[config.mk]
export PLATFORM = ihp-sg13g2
export DESIGN_NAME = ram_bit_loader
export DESIGN_NICKNAME = d
export VERILOG_FILES = /design/src/rtl/ram_bit_loader.sv
export SDC_FILE = /design/constraint.sdc
export NUM_CORES = 1
export LEC_CHECK = 0
export BUFFER_PORTS_ARGS = -buffer_cell sg13g2_buf_2
export CAP_MARGIN = 10
export CORE_MARGIN = 20
export CORE_UTILIZATION = 50
export DETAILED_ROUTE_END_ITERATION = 8
export PLACE_DENSITY_LB_ADDON = 0.2
export SLEW_MARGIN = 20
export SYNTH_ARGS = -nofsm -noshare
export SYNTH_HDL_FRONTEND = slang
export SYNTH_SLANG_ARGS = --single-unit
[constraint.sdc]
create_clock -name clk_in -period 1.2 [get_ports clk_in]
set_input_delay 0.18 -clock clk_in [delete_from_list [all_inputs] [get_ports clk_in]]
set_output_delay 0.18 -clock clk_in [all_outputs]
set_load 0.05 [all_outputs]
[src/rtl/ram_bit_loader.sv]
// ram_bit_loader
//   Packs a serial bit stream LSB-first into WORD_W-bit words and writes each
//   finished word through port A of a dual-port RAM. Serial bit k ends up at
//   word k/WORD_W, bit k%WORD_W. Port B can then read the RAM one bit per
//   address.
//
// Ports
//   clk_in     in   clock, all logic on the rising edge
//   rst        in   asynchronous reset, active low
//   start      in   pulse: clear pointers and flags, begin a new load frame
//   bit_in     in   serial data bit
//   bit_valid  in   bit_in is valid this cycle
//   bit_last   in   marks bit_in as the final bit of the frame
//   bit_ready  out  loader accepts a bit this cycle (FILL state only)
//   ena, wea   out  port-A enable / write enable, one-cycle strobe per word
//   addra      out  port-A word address (holds the last written address)
//   dina       out  port-A write data (holds the last written word)
//   bit_count  out  bits accepted in the current frame, saturating
//   done       out  frame complete (last bit seen or RAM full)
//   overflow   out  sticky: a bit was offered while done was high
module ram_bit_loader #(
  parameter int WORD_W = 32,
  parameter int ADDR_W = 7,
  parameter int DEPTH  = 128
) (
  input  logic              clk_in,
  input  logic              rst,
  input  logic              start,
  input  logic              bit_in,
  input  logic              bit_valid,
  input  logic              bit_last,
  output logic              bit_ready,
  output logic              ena,
  output logic              wea,
  output logic [ADDR_W-1:0] addra,
  output logic [WORD_W-1:0] dina,
  output logic [12:0]       bit_count,
  output logic              done,
  output logic              overflow
);

  localparam int POS_W = $clog2(WORD_W);
  localparam logic [12:0]       COUNT_MAX = 13'(DEPTH * WORD_W);
  localparam logic [ADDR_W-1:0] LAST_ADDR = ADDR_W'(DEPTH - 1);
  localparam logic [POS_W-1:0]  LAST_POS  = POS_W'(WORD_W - 1);

  typedef enum logic [1:0] {
    S_IDLE = 2'd0,
    S_FILL = 2'd1,
    S_DONE = 2'd2
  } state_t;

  state_t              state_q, state_d;
  logic [WORD_W-1:0]   assembly_q, assembly_d;
  logic [POS_W-1:0]    bitpos_q, bitpos_d;
  logic [ADDR_W-1:0]   ptr_q, ptr_d;
  logic [12:0]         count_q, count_d;
  logic                ena_q, ena_d;
  logic [ADDR_W-1:0]   addra_q, addra_d;
  logic [WORD_W-1:0]   dina_q, dina_d;
  logic                overflow_q, overflow_d;

  logic [WORD_W-1:0]   word_with_bit;
  logic                word_done;

  // The incoming bit merged into the partial word; this is what gets written
  // when the bit completes the word, so no extra cycle is spent on assembly.
  assign word_with_bit = assembly_q | (WORD_W'(bit_in) << bitpos_q);
  assign word_done     = (bitpos_q == LAST_POS) || bit_last;

  always_ff @(posedge clk_in or negedge rst) begin
    if (!rst) begin
      state_q    <= S_IDLE;
      assembly_q <= '0;
      bitpos_q   <= '0;
      ptr_q      <= '0;
      count_q    <= '0;
      ena_q      <= 1'b0;
      addra_q    <= '0;
      dina_q     <= '0;
      overflow_q <= 1'b0;
    end else begin
      state_q    <= state_d;
      assembly_q <= assembly_d;
      bitpos_q   <= bitpos_d;
      ptr_q      <= ptr_d;
      count_q    <= count_d;
      ena_q      <= ena_d;
      addra_q    <= addra_d;
      dina_q     <= dina_d;
      overflow_q <= overflow_d;
    end
  end

  always_comb begin
    state_d    = state_q;
    assembly_d = assembly_q;
    bitpos_d   = bitpos_q;
    ptr_d      = ptr_q;
    count_d    = count_q;
    ena_d      = 1'b0;
    addra_d    = addra_q;
    dina_d     = dina_q;
    overflow_d = overflow_q;

    if (start) begin
      // start beats any same-cycle bit; a word completing in this cycle is
      // therefore never written. A strobe already high still finishes.
      state_d    = S_FILL;
      assembly_d = '0;
      bitpos_d   = '0;
      ptr_d      = '0;
      count_d    = '0;
      overflow_d = 1'b0;
    end else begin
      case (state_q)
        S_FILL: begin
          if (bit_valid) begin
            count_d = (count_q == COUNT_MAX) ? count_q : count_q + 13'd1;
            if (word_done) begin
              ena_d      = 1'b1;
              addra_d    = ptr_q;
              dina_d     = word_with_bit;
              assembly_d = '0;
              bitpos_d   = '0;
              if (bit_last || (ptr_q == LAST_ADDR)) begin
                state_d = S_DONE;
              end
              // Pointer stops at the last word so it cannot wrap in a frame.
              if (ptr_q != LAST_ADDR) begin
                ptr_d = ptr_q + 1'b1;
              end
            end else begin
              assembly_d = word_with_bit;
              bitpos_d   = bitpos_q + 1'b1;
            end
          end
        end
        S_DONE: begin
          if (bit_valid) begin
            overflow_d = 1'b1;
          end
        end
        default: ;
      endcase
    end
  end

  assign bit_ready = (state_q == S_FILL);
  assign done      = (state_q == S_DONE);
  assign ena       = ena_q;
  assign wea       = ena_q;
  assign addra     = addra_q;
  assign dina      = dina_q;
  assign bit_count = count_q;
  assign overflow  = overflow_q;

endmodule
==> results of run 1 <==
==> state kept, by name, summed over array words and instances (netlist names) <==
signal,flops
assembly_q,32
dina,32
bit_count,13
addra,7
ptr_q,7
bitpos_q,5
state_q,2
ena,1
overflow,1
==> per-stage QoR <==
| stage | total power (W) | worst slack [ns] | instances | utilization, % | setup TNS (ns) |
|---|---|---|---|---|---|
| after detailed placement | 0.004989 | -0.02375 | 546 | 58.17 | -0.1125 |
| after CTS | 0.006891 | 0.005827 | 580 | 61.30 | 0 |
| final | 0.006852 | 0.08048 | 584 | 61.69 | 0 |
| after global placement | 0.004980 | 0.03102 | 545 | 58.12 | 0 |
| after global routing | 0.007026 | 0.004305 | 584 | 61.69 | 0 |
| after floorplan | 0.004836 | -0.01656 | 443 | - | -0.6255 |
==> power by group through the flow <==
stage | Sequential, W | Combinational [W] | Clock [W]
final | 0.00457 | 0.000374 | 0.00191
after CTS | 0.00457 | 0.000372 | 0.00195
after detailed placement | 0.00462 | 0.000364 | 0
after floorplan | 0.00467 | 0.000163 | 0
after global placement | 0.00462 | 0.000356 | 0
after global routing | 0.00457 | 0.000405 | 0.00205
==> cell type report <==
type	instances	area (um^2)
Fill cell	831	6240
Sequential cell	100	4910
Multi-Input combinational cell	281	3143
Timing Repair Buffer	144	1366
Clock buffer	20	413.7
Inverter	27	148.8
Clock inverter	12	65.32
==> worst max-delay path by stage <==
| stage | endpoint | start | slack (ns) |
|---|---|---|---|
| final | assembly_q[29] | bitpos_q[1] | 0.08 |
| after global routing | ptr_q[2] | state_q[1] | 0.004 |
| after CTS | dina[10] | bitpos_q[1] | 0.006 |
| after detailed placement | assembly_q[18] | bit_valid | -0.02 |
| after global placement | dina[12] | bitpos_q[1] | 0.03 |
| after floorplan | addra[3] | bitpos_q[2] | -0.02 |
==> timing repair <==
action                     4_1_cts  5_1_grt
setup endpoints to repair       13       42
resized for setup                1       11
pin swaps                        0        1
setup buffers                    2        4
==> layer usage <==
| metal | track usage, % | vias up | part of all wire (%) |
|---|---|---|---|
| Metal1 | - | 1866 | - |
| Metal2 | 17.72 | 1605 | 55 |
| Metal3 | 11.08 | 46 | 44 |
| Metal4 | 0 | 2 | 1.5 |
| Metal5 | 0 | - | 0.0066 |
==> critical path, delay by kind of cell, from the launching register on <==
kind | cells | cell delay, ns
flops | 1 | 0.21
compound gates | 3 | 0.28
simple gates | 1 | 0.14
buf+inv | 3 | 0.36
==> cell usage in the layout (no fill, tap or decap), drive strengths merged <==
| cell type | n |
|---|---|
| a21o | 36 |
| nand2 | 12 |
| nand4 | 9 |
| inv | 39 |
| nor4 | 7 |
| nor2 | 48 |
| dfrbpq | 100 |
| or4 | 1 |
| o21ai | 9 |
| a21oi | 45 |
| nor3 | 11 |
| nand3b | 1 |
| and4 | 1 |
| nand2b | 5 |
| nor2b | 12 |
| and2 | 8 |
| nand3 | 17 |
| mux2 | 48 |
| and3 | 1 |
| a221oi | 2 |
| or2 | 1 |
| buf | 164 |
| or3 | 3 |
| xnor2 | 4 |
==> cell families after synthesis <==
group	Yosys count	synth area share, %
mux	48	10.16
buf+inv	62	6.517
flops	100	57.13
compound gates	92	11.45
simple gates	137	14.07
xor+xnor	4	0.6771
==> flow_summary.rst, run 1 <==
.. list-table::
   :header-rows: 1

   * - Metric
     - Value
   * - Run status
     - finished with violations
   * - Failing checks
     - fanout limit
   * - Endpoint of the lowest-slack register-to-register path
     - assembly_q[29]
   * - Final Instance Area
     - 10,050 um^2
   * - Via count
     - 3,519
   * - Htree depth
     - 4
   * - Worst-case reg-to-reg path depth
     - 7
   * - Worst Max-Slew Pin Slew
     - 0.2498 ns
   * - Clock network latency to the later pin of the worst-skew pair
     - 0.34 ns
   * - Count of nets left with antenna violations after detail routing
     - 0
   * - Routed length on Metal2
     - 8219 um
   * - Chip Height
     - 171.0 um
   * - Critical-path cell list
     - and3_1 > a21oi_2 > buf_1 > o21ai_1 > buf_8 > buf_4 > o21ai_1
   * - Most common flop cell mapped by yosys
     - dfrbpq_1
   * - Number of antenna violations at the first check in global routing
     - 0
   * - Cell Area, Placed
     - 9473 um^2
   * - Crit path time final
     - 1.120 ns
   * - Row count
     - 33
   * - Number of buffers inserted for hold repair after clock tree synthesis
     - 0
   * - Crit Path Max Fanout
     - 8
   * - Number of well-tap cells placed
     - 0
   * - Clock Pin Slew Worst Setup and Hold Paths
     - 0.04 ns
   * - Drt drc
     - 0
   * - Total congestion overflow after global routing
     - 0
   * - Largest net degree at the start of global routing
     - 17
   * - Count of nets after finishing
     - 577
   * - Part of the power in combinational logic
     - 5.5%
   * - Cell type of the slowest stage on the worst timing path
     - dfrbpq_2
   * - Via count of the first global-routing pass
     - 3,693
   * - Critical Path Start Type
     - register
   * - Input/output buffers
     - 62
   * - Pins over their fanout limit
     - 1
   * - Element type at the critical path end
     - register
   * - Relative contribution of the clock network to total power
     - 27.8%
   * - Post-Syn Nets
     - 449
   * - Worst Path Class, Setup
     - reg2reg
   * - Hold Fails Final Rpt
     - 0
   * - Setup clock skew after layout
     - 0.007115 ns
   * - Endpoint, Worst Hold
     - state_q[0]
   * - Yosys warning count
     - 1
   * - Max_slew headroom
     - 90.04%
   * - Per-instance average area after synthesis
     - 19.36 um^2
   * - All-Layer GR Usage
     - 7.011%
   * - Worst Hold Launch
     - start
   * - Type of the worst min-delay path
     - in2reg
   * - Top cells by area in the synthesized netlist
     - dfrbpq_1 (57%), mux2_1 (10%), a21o_1 (5.3%), a21oi_1 (4.7%), nor2_1 (4.1%)
   * - Number of distinct library cells after synthesis
     - 31
   * - Total CTS buffers
     - 17
   * - First-pass detailed-route iteration total
     - 4
   * - Routed wire length
     - 15,050 um
   * - Share of the synthesized area in the top cell type
     - 57.13%
   * - Data required time of the critical path
     - 1.42 ns
   * - Register area share after synthesis
     - 57.13%
   * - Endpoint arrival time on the critical path
     - 1.34 ns
   * - Layout-stage area growth over the synthesis result
     - 17.16%
   * - Fraction of final layout cells with drive strength greater than 1
     - 21.40%
   * - Buffers from clock root to sink, at most
     - 2
   * - Setup repair after global routing missed its margin
     - no
   * - Flops & latches, synth
     - 100
   * - Mapped Cells
     - 443
   * - Number of maximum-capacitance violations
     - 0
   * - Final setup violation count
     - 0
   * - Number of ports placed on the die boundary
     - 63
   * - Synth Cell Area
     - 8575 um^2
   * - Metal3 wirelength from detailed routing
     - 6601 um
   * - Detailed-route vias per instance
     - 6.026
   * - Portion of total power attributed to sequential cells
     - 66.7%
   * - Final GP Congestion
     - 0.4876
   * - Die Outline Area
     - 29,230 um^2
   * - Fin crit share
     - 93.29%
   * - List of most frequent post-synthesis cells
     - dfrbpq_1 (100), mux2_1 (48), nor2_1 (48), a21oi_1 (44), a21o_1 (36)
   * - Metal4 wirelength from detailed routing
     - 229 um
   * - DR iter-0 viols
     - 191
   * - Number of max-slew violations in the final report
     - 0
   * - Area inside the core boundary
     - 16,290 um^2
   * - CTS tree
     - done
   * - Cell-internal power
     - 0.005760 W
   * - Maximum operating frequency
     - 893.2 MHz
   * - Crit-path most repeated cell
     - o21ai_1
   * - Crit Reg-Reg Startpoint
     - bitpos_q[1]
   * - Clock sink count
     - 100
   * - Half-perimeter wire length after detailed placement
     - 11,520 um
   * - Library cell occupying the most area in the post-synthesis netlist
     - dfrbpq_1
   * - Diode insertion count for antenna repair
     - 0
   * - Pwr dens
     - 682.1 nW/um^2
   * - Net load switching power
     - 0.001092 W
   * - Minimum hold slack
     - 0.05356 ns
   * - Most frequent cell after synthesis
     - dfrbpq_1
   * - Cell at the root of the clock tree
     - buf_4
   * - Register-to-register setup slack
     - 0.08 ns
   * - Post-DR wirelength/cell
     - 25.77 um
   * - LEAKAGE
     - 449.7 nW
   * - Die Wd
     - 171.0 um
   * - Crit-path max cell delay
     - 0.21 ns
   * - First-pass GRT wire length
     - 23,620 um
   * - Effective utilization at floorplan
     - 52.65%
   * - Number of cells traversed by the worst hold path
     - 2
   * - Switching portion of total power
     - 15.93%
   * - Max rail drop VDD
     - 0.006604 V
No activity file was read; power rests on OpenSTA's default activity.
==> run 2: changes to the inputs <==
--- a/config.mk
+++ b/config.mk
@@ -5,6 +5,7 @@
 export SDC_FILE = /design/constraint.sdc
 export NUM_CORES = 1
 export LEC_CHECK = 0
+export ABC_AREA = 1
 export BUFFER_PORTS_ARGS = -buffer_cell sg13g2_buf_2
 export CAP_MARGIN = 10
 export CORE_MARGIN = 20
==> run 2 against run 1 <==
Compared with the run above: the flow still finishes with violations (fanout limit); wire length increased by 1.2%; critical path depth increased by 6; flip-flop and latch count unchanged; register-to-register slack got worse by 0.07 ns; worst hold slack got worse by 0.0076 ns; via count increased by 9.0%; synthesized cell count increased by 14%; core utilization increased by 1.8 points; first-iteration DRC count decreased by 6.8%; global-route usage increased by 0.27 points; sequential share of layout area decreased by 0.61 points; area after synthesis decreased by 2.8%; critical path type unchanged.
==> flow_summary.rst, run 2 <==
.. list-table::
   :header-rows: 1

   * - Metric
     - Value
   * - Run status
     - finished with violations
   * - Failing checks
     - fanout limit
   * - Fraction of final layout cells with drive strength greater than 1
     - 22.65% (+1.2 points)
   * - Net load switching power
     - 0.001718 W (+57%)
   * - Number of well-tap cells placed
     - 0 (unchanged)
   * - Largest net degree at the start of global routing
     - 17 (unchanged)
   * - Total CTS buffers
     - 17 (unchanged)
   * - LEAKAGE
     - 423.1 nW (-5.9%)
   * - Critical Path Start Type
     - register
   * - Number of ports placed on the die boundary
     - 63 (unchanged)
   * - Pins over their fanout limit
     - 1 (unchanged)
   * - CTS tree
     - done
   * - Count of nets left with antenna violations after detail routing
     - 0 (unchanged)
   * - Worst Hold Launch
     - bit_valid
   * - Synth Cell Area
     - 8332 um^2 (-2.8%)
   * - Worst-case reg-to-reg path depth
     - 13 (+6)
   * - DR iter-0 viols
     - 178 (-6.8%)
   * - Number of antenna violations at the first check in global routing
     - 0 (unchanged)
   * - Setup clock skew after layout
     - 0.005150 ns (-0.001965 ns)
   * - Part of the power in combinational logic
     - 14.6% (+9.1 points)
   * - Metal3 wirelength from detailed routing
     - 6825 um (+3.4%)
   * - Max rail drop VDD
     - 0.01084 V (+64%)
   * - Area inside the core boundary
     - 16,050 um^2 (-1.5%)
   * - Clock Pin Slew Worst Setup and Hold Paths
     - 0.04 ns (about the same)
   * - Commonest non-fill, non-tap cell in the layout
     - dfrbpq_1
   * - Number of cells traversed by the worst hold path
     - 3 (+1)
   * - Cell-internal power
     - 0.006334 W (+10%)
   * - Detailed-route vias per instance
     - 5.715 (-5.2%)
   * - TNS Setup
     - 0 ns (unchanged)
   * - Pwr dens
     - 790.9 nW/um^2 (+16%)
   * - Total congestion overflow after global routing
     - 0 (unchanged)
   * - Most common flop cell mapped by yosys
     - dfrbpq_1
   * - Setup repair after global routing missed its margin
     - yes
   * - All-Layer GR Usage
     - 7.276% (+0.27 points)
   * - Routed length on Metal2
     - 8049 um (-2.1%)
   * - Cell Area, Placed
     - 9286 um^2 (-2.0%)
   * - Drt drc
     - 0 (unchanged)
   * - Final Instance Area
     - 10,180 um^2 (+1.3%)
   * - List of most frequent post-synthesis cells
     - dfrbpq_1 (100), nor2_1 (75), inv_1 (66), a21oi_1 (61), o21ai_1 (54)
   * - First-pass GRT wire length
     - 24,090 um (+2.0%)
   * - Data required time of the critical path
     - 1.43 ns (about the same)
   * - Cell at the root of the clock tree
     - buf_4
   * - Max_slew headroom
     - 91.31% (+1.3 points)
   * - Clock sink count
     - 100 (unchanged)
   * - Endpoint of the lowest-slack register-to-register path
     - ptr_q[0]
   * - Minimum hold slack
     - 0.04596 ns (-0.007599 ns)
   * - Routed wire length
     - 15,230 um (+1.2%)
   * - Number of max-slew violations in the final report
     - 0 (unchanged)
   * - Final setup violation count
     - 0 (unchanged)
   * - Chip Height
     - 169.1 um (-1.1%)
   * - Final GP Congestion
     - 0.4901 (+0.51%)
   * - Element type at the critical path end
     - register
   * - Die Outline Area
     - 28,590 um^2 (-2.2%)
   * - Relative contribution of the clock network to total power
     - 23.5% (-4.3 points)
   * - Row count
     - 33 (unchanged)
   * - Total Power
     - 0.008052 W (+18%)
   * - Via count of the first global-routing pass
     - 3,932 (+6.5%)
   * - Switching portion of total power
     - 21.33% (+5.4 points)
   * - Crit path time final
     - 1.189 ns (+0.06969 ns)
   * - Diode insertion count for antenna repair
     - 0 (unchanged)
   * - Register area share after synthesis
     - 58.80% (+1.7 points)
   * - Worst Path Class, Setup
     - reg2reg
   * - Crit Reg-Reg Startpoint
     - bitpos_q[1]
   * - Post-Route Utilization
     - 63.44% (+1.8 points)
   * - Fin crit share
     - 99.10% (+5.8 points)
   * - Number of distinct library cells after synthesis
     - 26 (-16%)
   * - Commonest cells after routing, fill and taps aside
     - dfrbpq_1 (92), inv_1 (77), buf_2 (71)
   * - Buffers from clock root to sink, at most
     - 2 (unchanged)
   * - Effective utilization at floorplan
     - 51.92% (-0.73 points)
   * - Layout-stage area growth over the synthesis result
     - 22.19%
   * - Mapped Cells
     - 506 (+14%)
   * - Via count
     - 3,835 (+9.0%)
   * - Half-perimeter wire length after detailed placement
     - 11,650 um (+1.1%)
   * - Most frequent cell after synthesis
     - dfrbpq_1
   * - Number of buffers inserted for hold repair after clock tree synthesis
     - 0 (unchanged)
   * - Maximum operating frequency
     - 840.9 MHz (-5.9%)
   * - First-pass detailed-route iteration total
     - 4 (unchanged)
   * - Count of nets after finishing
     - 664 (+15%)
   * - Post-DR wirelength/cell
     - 22.70 um (-12%)
   * - Library cell occupying the most area in the post-synthesis netlist
     - dfrbpq_1
   * - Hold Fails Final Rpt
     - 0 (unchanged)
   * - Htree depth
     - 4 (unchanged)
   * - Die Wd
     - 169.1 um (-1.1%)
   * - Clock network latency to the later pin of the worst-skew pair
     - 0.34 ns (about the same)
   * - Share of the synthesized area in the top cell type
     - 58.80% (+1.7 points)
   * - Endpoint arrival time on the critical path
     - 1.41 ns (+0.07 ns)
   * - Register-to-register setup slack
     - 0.01 ns (-0.07 ns)
   * - Number of maximum-capacitance violations
     - 0 (unchanged)
   * - Per-instance average area after synthesis
     - 16.47 um^2 (-15%)
   * - Worst Max-Slew Pin Slew
     - 0.2180 ns (-0.03183 ns)
   * - Portion of total power attributed to sequential cells
     - 62.0% (-4.7 points)
   * - Yosys warning count
     - 1 (unchanged)
   * - Type of the worst min-delay path
     - in2reg
   * - Endpoint, Worst Hold
     - overflow
   * - Post-Syn Nets
     - 512 (+14%)
   * - Flops & latches, synth
     - 100 (unchanged)
   * - Top cells by area in the synthesized netlist
     - dfrbpq_1 (59%), a21oi_1 (6.6%), nor2_1 (6.5%), o21ai_1 (5.9%), inv_1 (4.3%)
   * - Metal4 wirelength from detailed routing
     - 358 um (+56%)
   * - Input/output buffers
     - 62 (unchanged)
   * - Crit Path Max Fanout
     - 8 (unchanged)
-- run 2: worst max path at each step --
stage,from,to,slack (ns),cells after the start
final,bitpos_q[1],ptr_q[0],0.01,13
after floorplan,state_q[0],bit_count[11],-0.04,10
after CTS,bitpos_q[0],ptr_q[0],0.004,13
after global routing,bit_count[0],bit_count[12],-0.06,8
after detailed placement,bitpos_q[1],addra[4],-0.03,11
after global placement,bitpos_q[1],addra[4],0.01,11
-- run 2: worst max-delay path: stages (launching register included) --
cell      delay, ns
dfrbpq_2       0.20
nand2_2        0.06
inv_2          0.05
nand2_2        0.06
nor2_2         0.08
nand2_2        0.07
nand2b_2       0.05
nand2_2        0.05
nor2_2         0.09
buf_8          0.13
inv_8          0.04
buf_8          0.08
nor2_2         0.05
nand2b_1       0.07
-- run 2: kinds of logic (layout without fill, tap and decap cells) --
family | count (synthesis) | after routing | share of synthesized area, %
buffers and inverters | 93 | 258 | 7.970
flip-flops | 100 | 100 | 58.80
AO/OA/AOI/OAI | 123 | 123 | 13.72
AND/OR/NAND/NOR | 186 | 186 | 18.64
multiplexers | 4 | 4 | 0.8711
-- run 2: what timing repair did --
| item | CTS | global route |
|---|---|---|
| setup buffers | 2 | 22 |
| gates resized for setup | 7 | 39 |
| endpoints found under the setup margin | 27 | 70 |
| pin swaps | 1 | 19 |
-- run 2: stage by stage --
stage | std cells | setup slack [ns]
after floorplan | 506 | -0.03697
after global placement | 615 | 0.01395
after detailed placement | 615 | -0.03000
after CTS | 649 | 0.003555
after global routing | 671 | -0.05571
final | 671 | 0.01080
-- run 2: final cells by class --
class	instances	area, um^2
Inverter	69	393.7
Clock buffer	20	413.7
Clock inverter	12	65.32
Timing Repair Buffer	157	1577
Sequential cell	100	4913
Fill cell	831	5866
Multi-Input combinational cell	313	2818
-- run 2: power groups by stage --
stage	logic, W	clock network (W)	registers [W]
floorplan	0.000340	0	0.00541
global placement	0.00110	0	0.00503
detailed placement	0.00112	0	0.00504
CTS	0.00113	0.00193	0.00499
global route	0.00127	0.00205	0.00501
finish	0.00117	0.00189	0.00499
-- run 2: layer usage --
layer	global-route usage, %	vias up	part of all wire (%)
Metal1	-	2038	-
Metal2	18.28	1734	53
Metal3	11.60	63	45
Metal4	0	0	2.4
Metal5	0	-	0
==> run 3: changes to the inputs <==
==> constraint.sdc (replaced) <==
create_clock -name clk_in -period 1.1 [get_ports clk_in]
set_input_delay 0.165 -clock clk_in [delete_from_list [all_inputs] [get_ports clk_in]]
set_output_delay 0.165 -clock clk_in [all_outputs]
set_load 0.05 [all_outputs]
==> run 3 against run 2 <==
Compared with the run above: the run ends with fanout limit, setup timing unresolved; worst setup slack worse by 0.073 ns; fmax up 2.3%; global-route usage up 0.36 points; flip-flop and latch count unchanged; count of clock-buffer cells in the layout unchanged; via count up 2.8%; first-iteration DRC count down 1.7%; design area up 5.2%; die area unchanged; critical endpoint is now addra[2]; largest power group unchanged; highest routed layer unchanged.
==> flow_summary.rst, run 3 (same netlist as run 2, synthesis figures left out) <==
.. list-table::
   :header-rows: 1

   * - Metric
     - Value
   * - Commonest cells after routing, fill and taps aside
     - dfrbpq_1 (94), buf_1 (87), buf_2 (83)
   * - Count of nets after finishing
     - 698 (+5.1%)
   * - Chip Height
     - 169.1 um (unchanged)
   * - First-pass GRT wire length
     - 25,590 um (+6.2%)
   * - Number of max-slew violations in the final report
     - 0 (unchanged)
   * - Pwr dens
     - 828.1 nW/um^2 (+4.7%)
   * - Layout-stage area growth over the synthesis result
     - 28.53%
   * - Number of well-tap cells placed
     - 0 (unchanged)
   * - Metal2 layer usage reported by global route
     - 19.31% (+1.0 points)
   * - Max rail drop VDD
     - 0.01120 V (+3.4%)
   * - Area inside the core boundary
     - 16,050 um^2 (unchanged)
   * - Max_slew headroom
     - 90.49% (-0.81 points)
   * - Drt drc
     - 0 (unchanged)
   * - Number of ports placed on the die boundary
     - 63 (unchanged)
   * - Critical-path cell list
     - nand2_2 > inv_2 > nand2_2 > nor2_2 > nand2_2 > nand2b_2 > nand2_2 > nor2_2 > buf_8 > buf_8 > mux2_1
   * - Fin crit share
     - 105.6% (+6.5 points)
   * - Input/output buffers
     - 62 (unchanged)
   * - Detailed-route vias per instance
     - 5.590 (-2.2%)
   * - Data required time of the critical path
     - 1.32 ns (-0.11 ns)
   * - Cell type of the slowest stage on the worst timing path
     - dfrbpq_1
   * - Final worst setup slack
     - -0.06203 ns (-0.07282 ns)
   * - Htree depth
     - 4 (unchanged)
   * - First-pass detailed-route iteration total
     - 4 (unchanged)
   * - Largest net degree at the start of global routing
     - 17 (unchanged)
   * - Final GP Congestion
     - 0.4896 (-0.10%)
   * - Worst Path Class, Setup
     - reg2reg
   * - Worst slack at placement
     - -0.04680 ns (-0.01679 ns)
   * - Endpoint arrival time on the critical path
     - 1.38 ns (-0.03 ns)
   * - Buffers from clock root to sink, at most
     - 2 (unchanged)
   * - Worst Max-Slew Pin Slew
     - 0.2383 ns (+0.02040 ns)
   * - Half-perimeter wire length after detailed placement
     - 11,990 um (+2.9%)
   * - Cell at the root of the clock tree
     - buf_4
   * - Critical Path Start Type
     - register
   * - Fraction of final layout cells with drive strength greater than 1
     - 27.80% (+5.1 points)
   * - Element type at the critical path end
     - register
   * - Hold Fails Final Rpt
     - 0 (unchanged)
   * - Crit path time final
     - 1.162 ns (-0.02718 ns)
   * - Setup repair after global routing missed its margin
     - yes
   * - Run status
     - finished with violations
   * - Filler cell count in the final layout
     - 797 (-4.1%)
   * - CTS tree
     - done
   * - Die Outline Area
     - 28,590 um^2 (unchanged)
   * - Crit Path Max Fanout
     - 8 (unchanged)
   * - Number of buffers inserted for hold repair after clock tree synthesis
     - 0 (unchanged)
   * - Crit-path max cell delay
     - 0.19 ns (about the same)
   * - Register-to-register setup slack
     - -0.06 ns (-0.07 ns)
   * - Number of maximum-capacitance violations
     - 0 (unchanged)
   * - Effective utilization at floorplan
     - 51.92% (unchanged)
   * - All-Layer GR Usage
     - 7.637% (+0.36 points)
   * - Diode insertion count for antenna repair
     - 0 (unchanged)
   * - Routing usage on Metal3
     - 11.93% (+0.33 points)
   * - Routed wire length
     - 15,860 um (+4.1%)
   * - Row count
     - 33 (unchanged)
   * - Commonest non-fill, non-tap cell in the layout
     - dfrbpq_1
   * - Total congestion overflow after global routing
     - 0 (unchanged)
   * - Via count of the first global-routing pass
     - 4,270 (+8.6%)
   * - Post-DR wirelength/cell
     - 22.49 um (-0.92%)
   * - # placed instances
     - 644 (+4.7%)
   * - Maximum operating frequency
     - 860.6 MHz (+2.3%)
   * - LEAKAGE
     - 403.8 nW (-4.6%)
   * - Clock Pin Slew Worst Setup and Hold Paths
     - 0.04 ns (about the same)
   * - Via count
     - 3,941 (+2.8%)
   * - Clock sink count
     - 100 (unchanged)
   * - Count of nets left with antenna violations after detail routing
     - 0 (unchanged)
   * - Metal4 demand-to-capacity share in global routing
     - 0.2081% (+0.21 points)
   * - Number of antenna violations at the first check in global routing
     - 0 (unchanged)
   * - Final standard cell count with taps included and fillers excluded
     - 705 (+5.1%)
   * - Setup clock skew after layout
     - 0.006717 ns (+0.001567 ns)
   * - Type of the worst min-delay path
     - in2reg
   * - DR iter-0 viols
     - 175 (-1.7%)
   * - Final setup violation count
     - 41 (+41)
   * - Failing checks
     - fanout limit, setup timing
   * - Clock network latency to the later pin of the worst-skew pair
     - 0.34 ns (about the same)
   * - Die Wd
     - 169.1 um (unchanged)
   * - Pins over their fanout limit
     - 1 (unchanged)
   * - GRT busiest layer
     - Metal2
   * - Total CTS buffers
     - 17 (unchanged)
   * - Crit-path most repeated cell
     - nand2_2
## run 3: cell types whose count changed in the layout (fill, tap and decap cells not counted), moves of 7 or more
cell	previous run	this run
nand2_2	11	18
nor2_2	12	20
nor2_1	70	62
nand2_1	34	27
buf_1	69	87
buf_2	71	83
## run 3: power breakdown
| part | switching, W | internal (W) |
|---|---|---|
| Clock | 0.000903 | 0.00116 |
| Sequential | 0.0000987 | 0.00534 |
| Combinational | 0.000903 | 0.000464 |
## run 3: worst paths after layout
| path | start | to | cells after the start |
|---|---|---|---|
| worst max-delay path | bitpos_q[0] | addra[2] | 11 |
| worst min-delay path | bit_valid | overflow | 3 |
| worst max register to register | bitpos_q[0] | addra[2] | 11 |
| worst min register to register | assembly_q[10] | assembly_q[10] | 2 |
| max in group asynchronous | rst | assembly_q[2] | 3 |
| min in group asynchronous | rst | dina[6] | 2 |
## run 3: worst max-delay path, delay by kind of cell, from the launching register on
| kind | cells | cell delay (ns) |
|---|---|---|
| mux | 1 | 0.15 |
| buf+inv | 3 | 0.25 |
| simple gates | 7 | 0.44 |
| flops | 1 | 0.19 |
## run 3: layer usage
layer / part of all wire [%] / vias up / wire length (um)
Metal1: - / 2102 / -
Metal2: 54 / 1788 / 8640
Metal3: 43 / 51 / 6860
Metal4: 2.3 / 0 / 357
Metal5: 0 / - / 0
## run 3: area by class of cell
| type | instances | area (um^2) | share of cell area, % |
|---|---|---|---|
| clock inverter | 12 | 65.32 | 0.6100 |
| clock buffer | 20 | 413.7 | 3.863 |
| sequential | 100 | 4910 | 45.85 |
| timing repair buffer | 191 | 1985 | 18.54 |
| inverter | 69 | 404.6 | 3.778 |
| multi-input combinational | 313 | 2930 | 27.36 |
## run 3: what timing repair did
item / 4_1_cts / 5_1_grt
pin swaps: 7 / 23
setup buffers: 18 / 16
setup endpoints to repair: 53 / 93
resized for setup: 17 / 54
## run 3: stage by stage
step | hold slack (ns) | cell area [um^2] | TNS [ns] | power [W] | utilization, %
2_1_floorplan | 0.2554 | 8363 | -1.507 | 0.006280 | -
3_3_place_gp | 0.2714 | 9653 | -0.01459 | 0.006759 | 60.15
3_5_place_dp | 0.2754 | 9653 | -0.9896 | 0.006786 | 60.15
4_1_cts | 0.04982 | 10350 | -0.9550 | 0.008895 | 64.53
5_1_grt | 0.04328 | 10710 | -6.382 | 0.009170 | 66.73
6_report | 0.05700 | 10710 | -1.177 | 0.008868 | 66.73
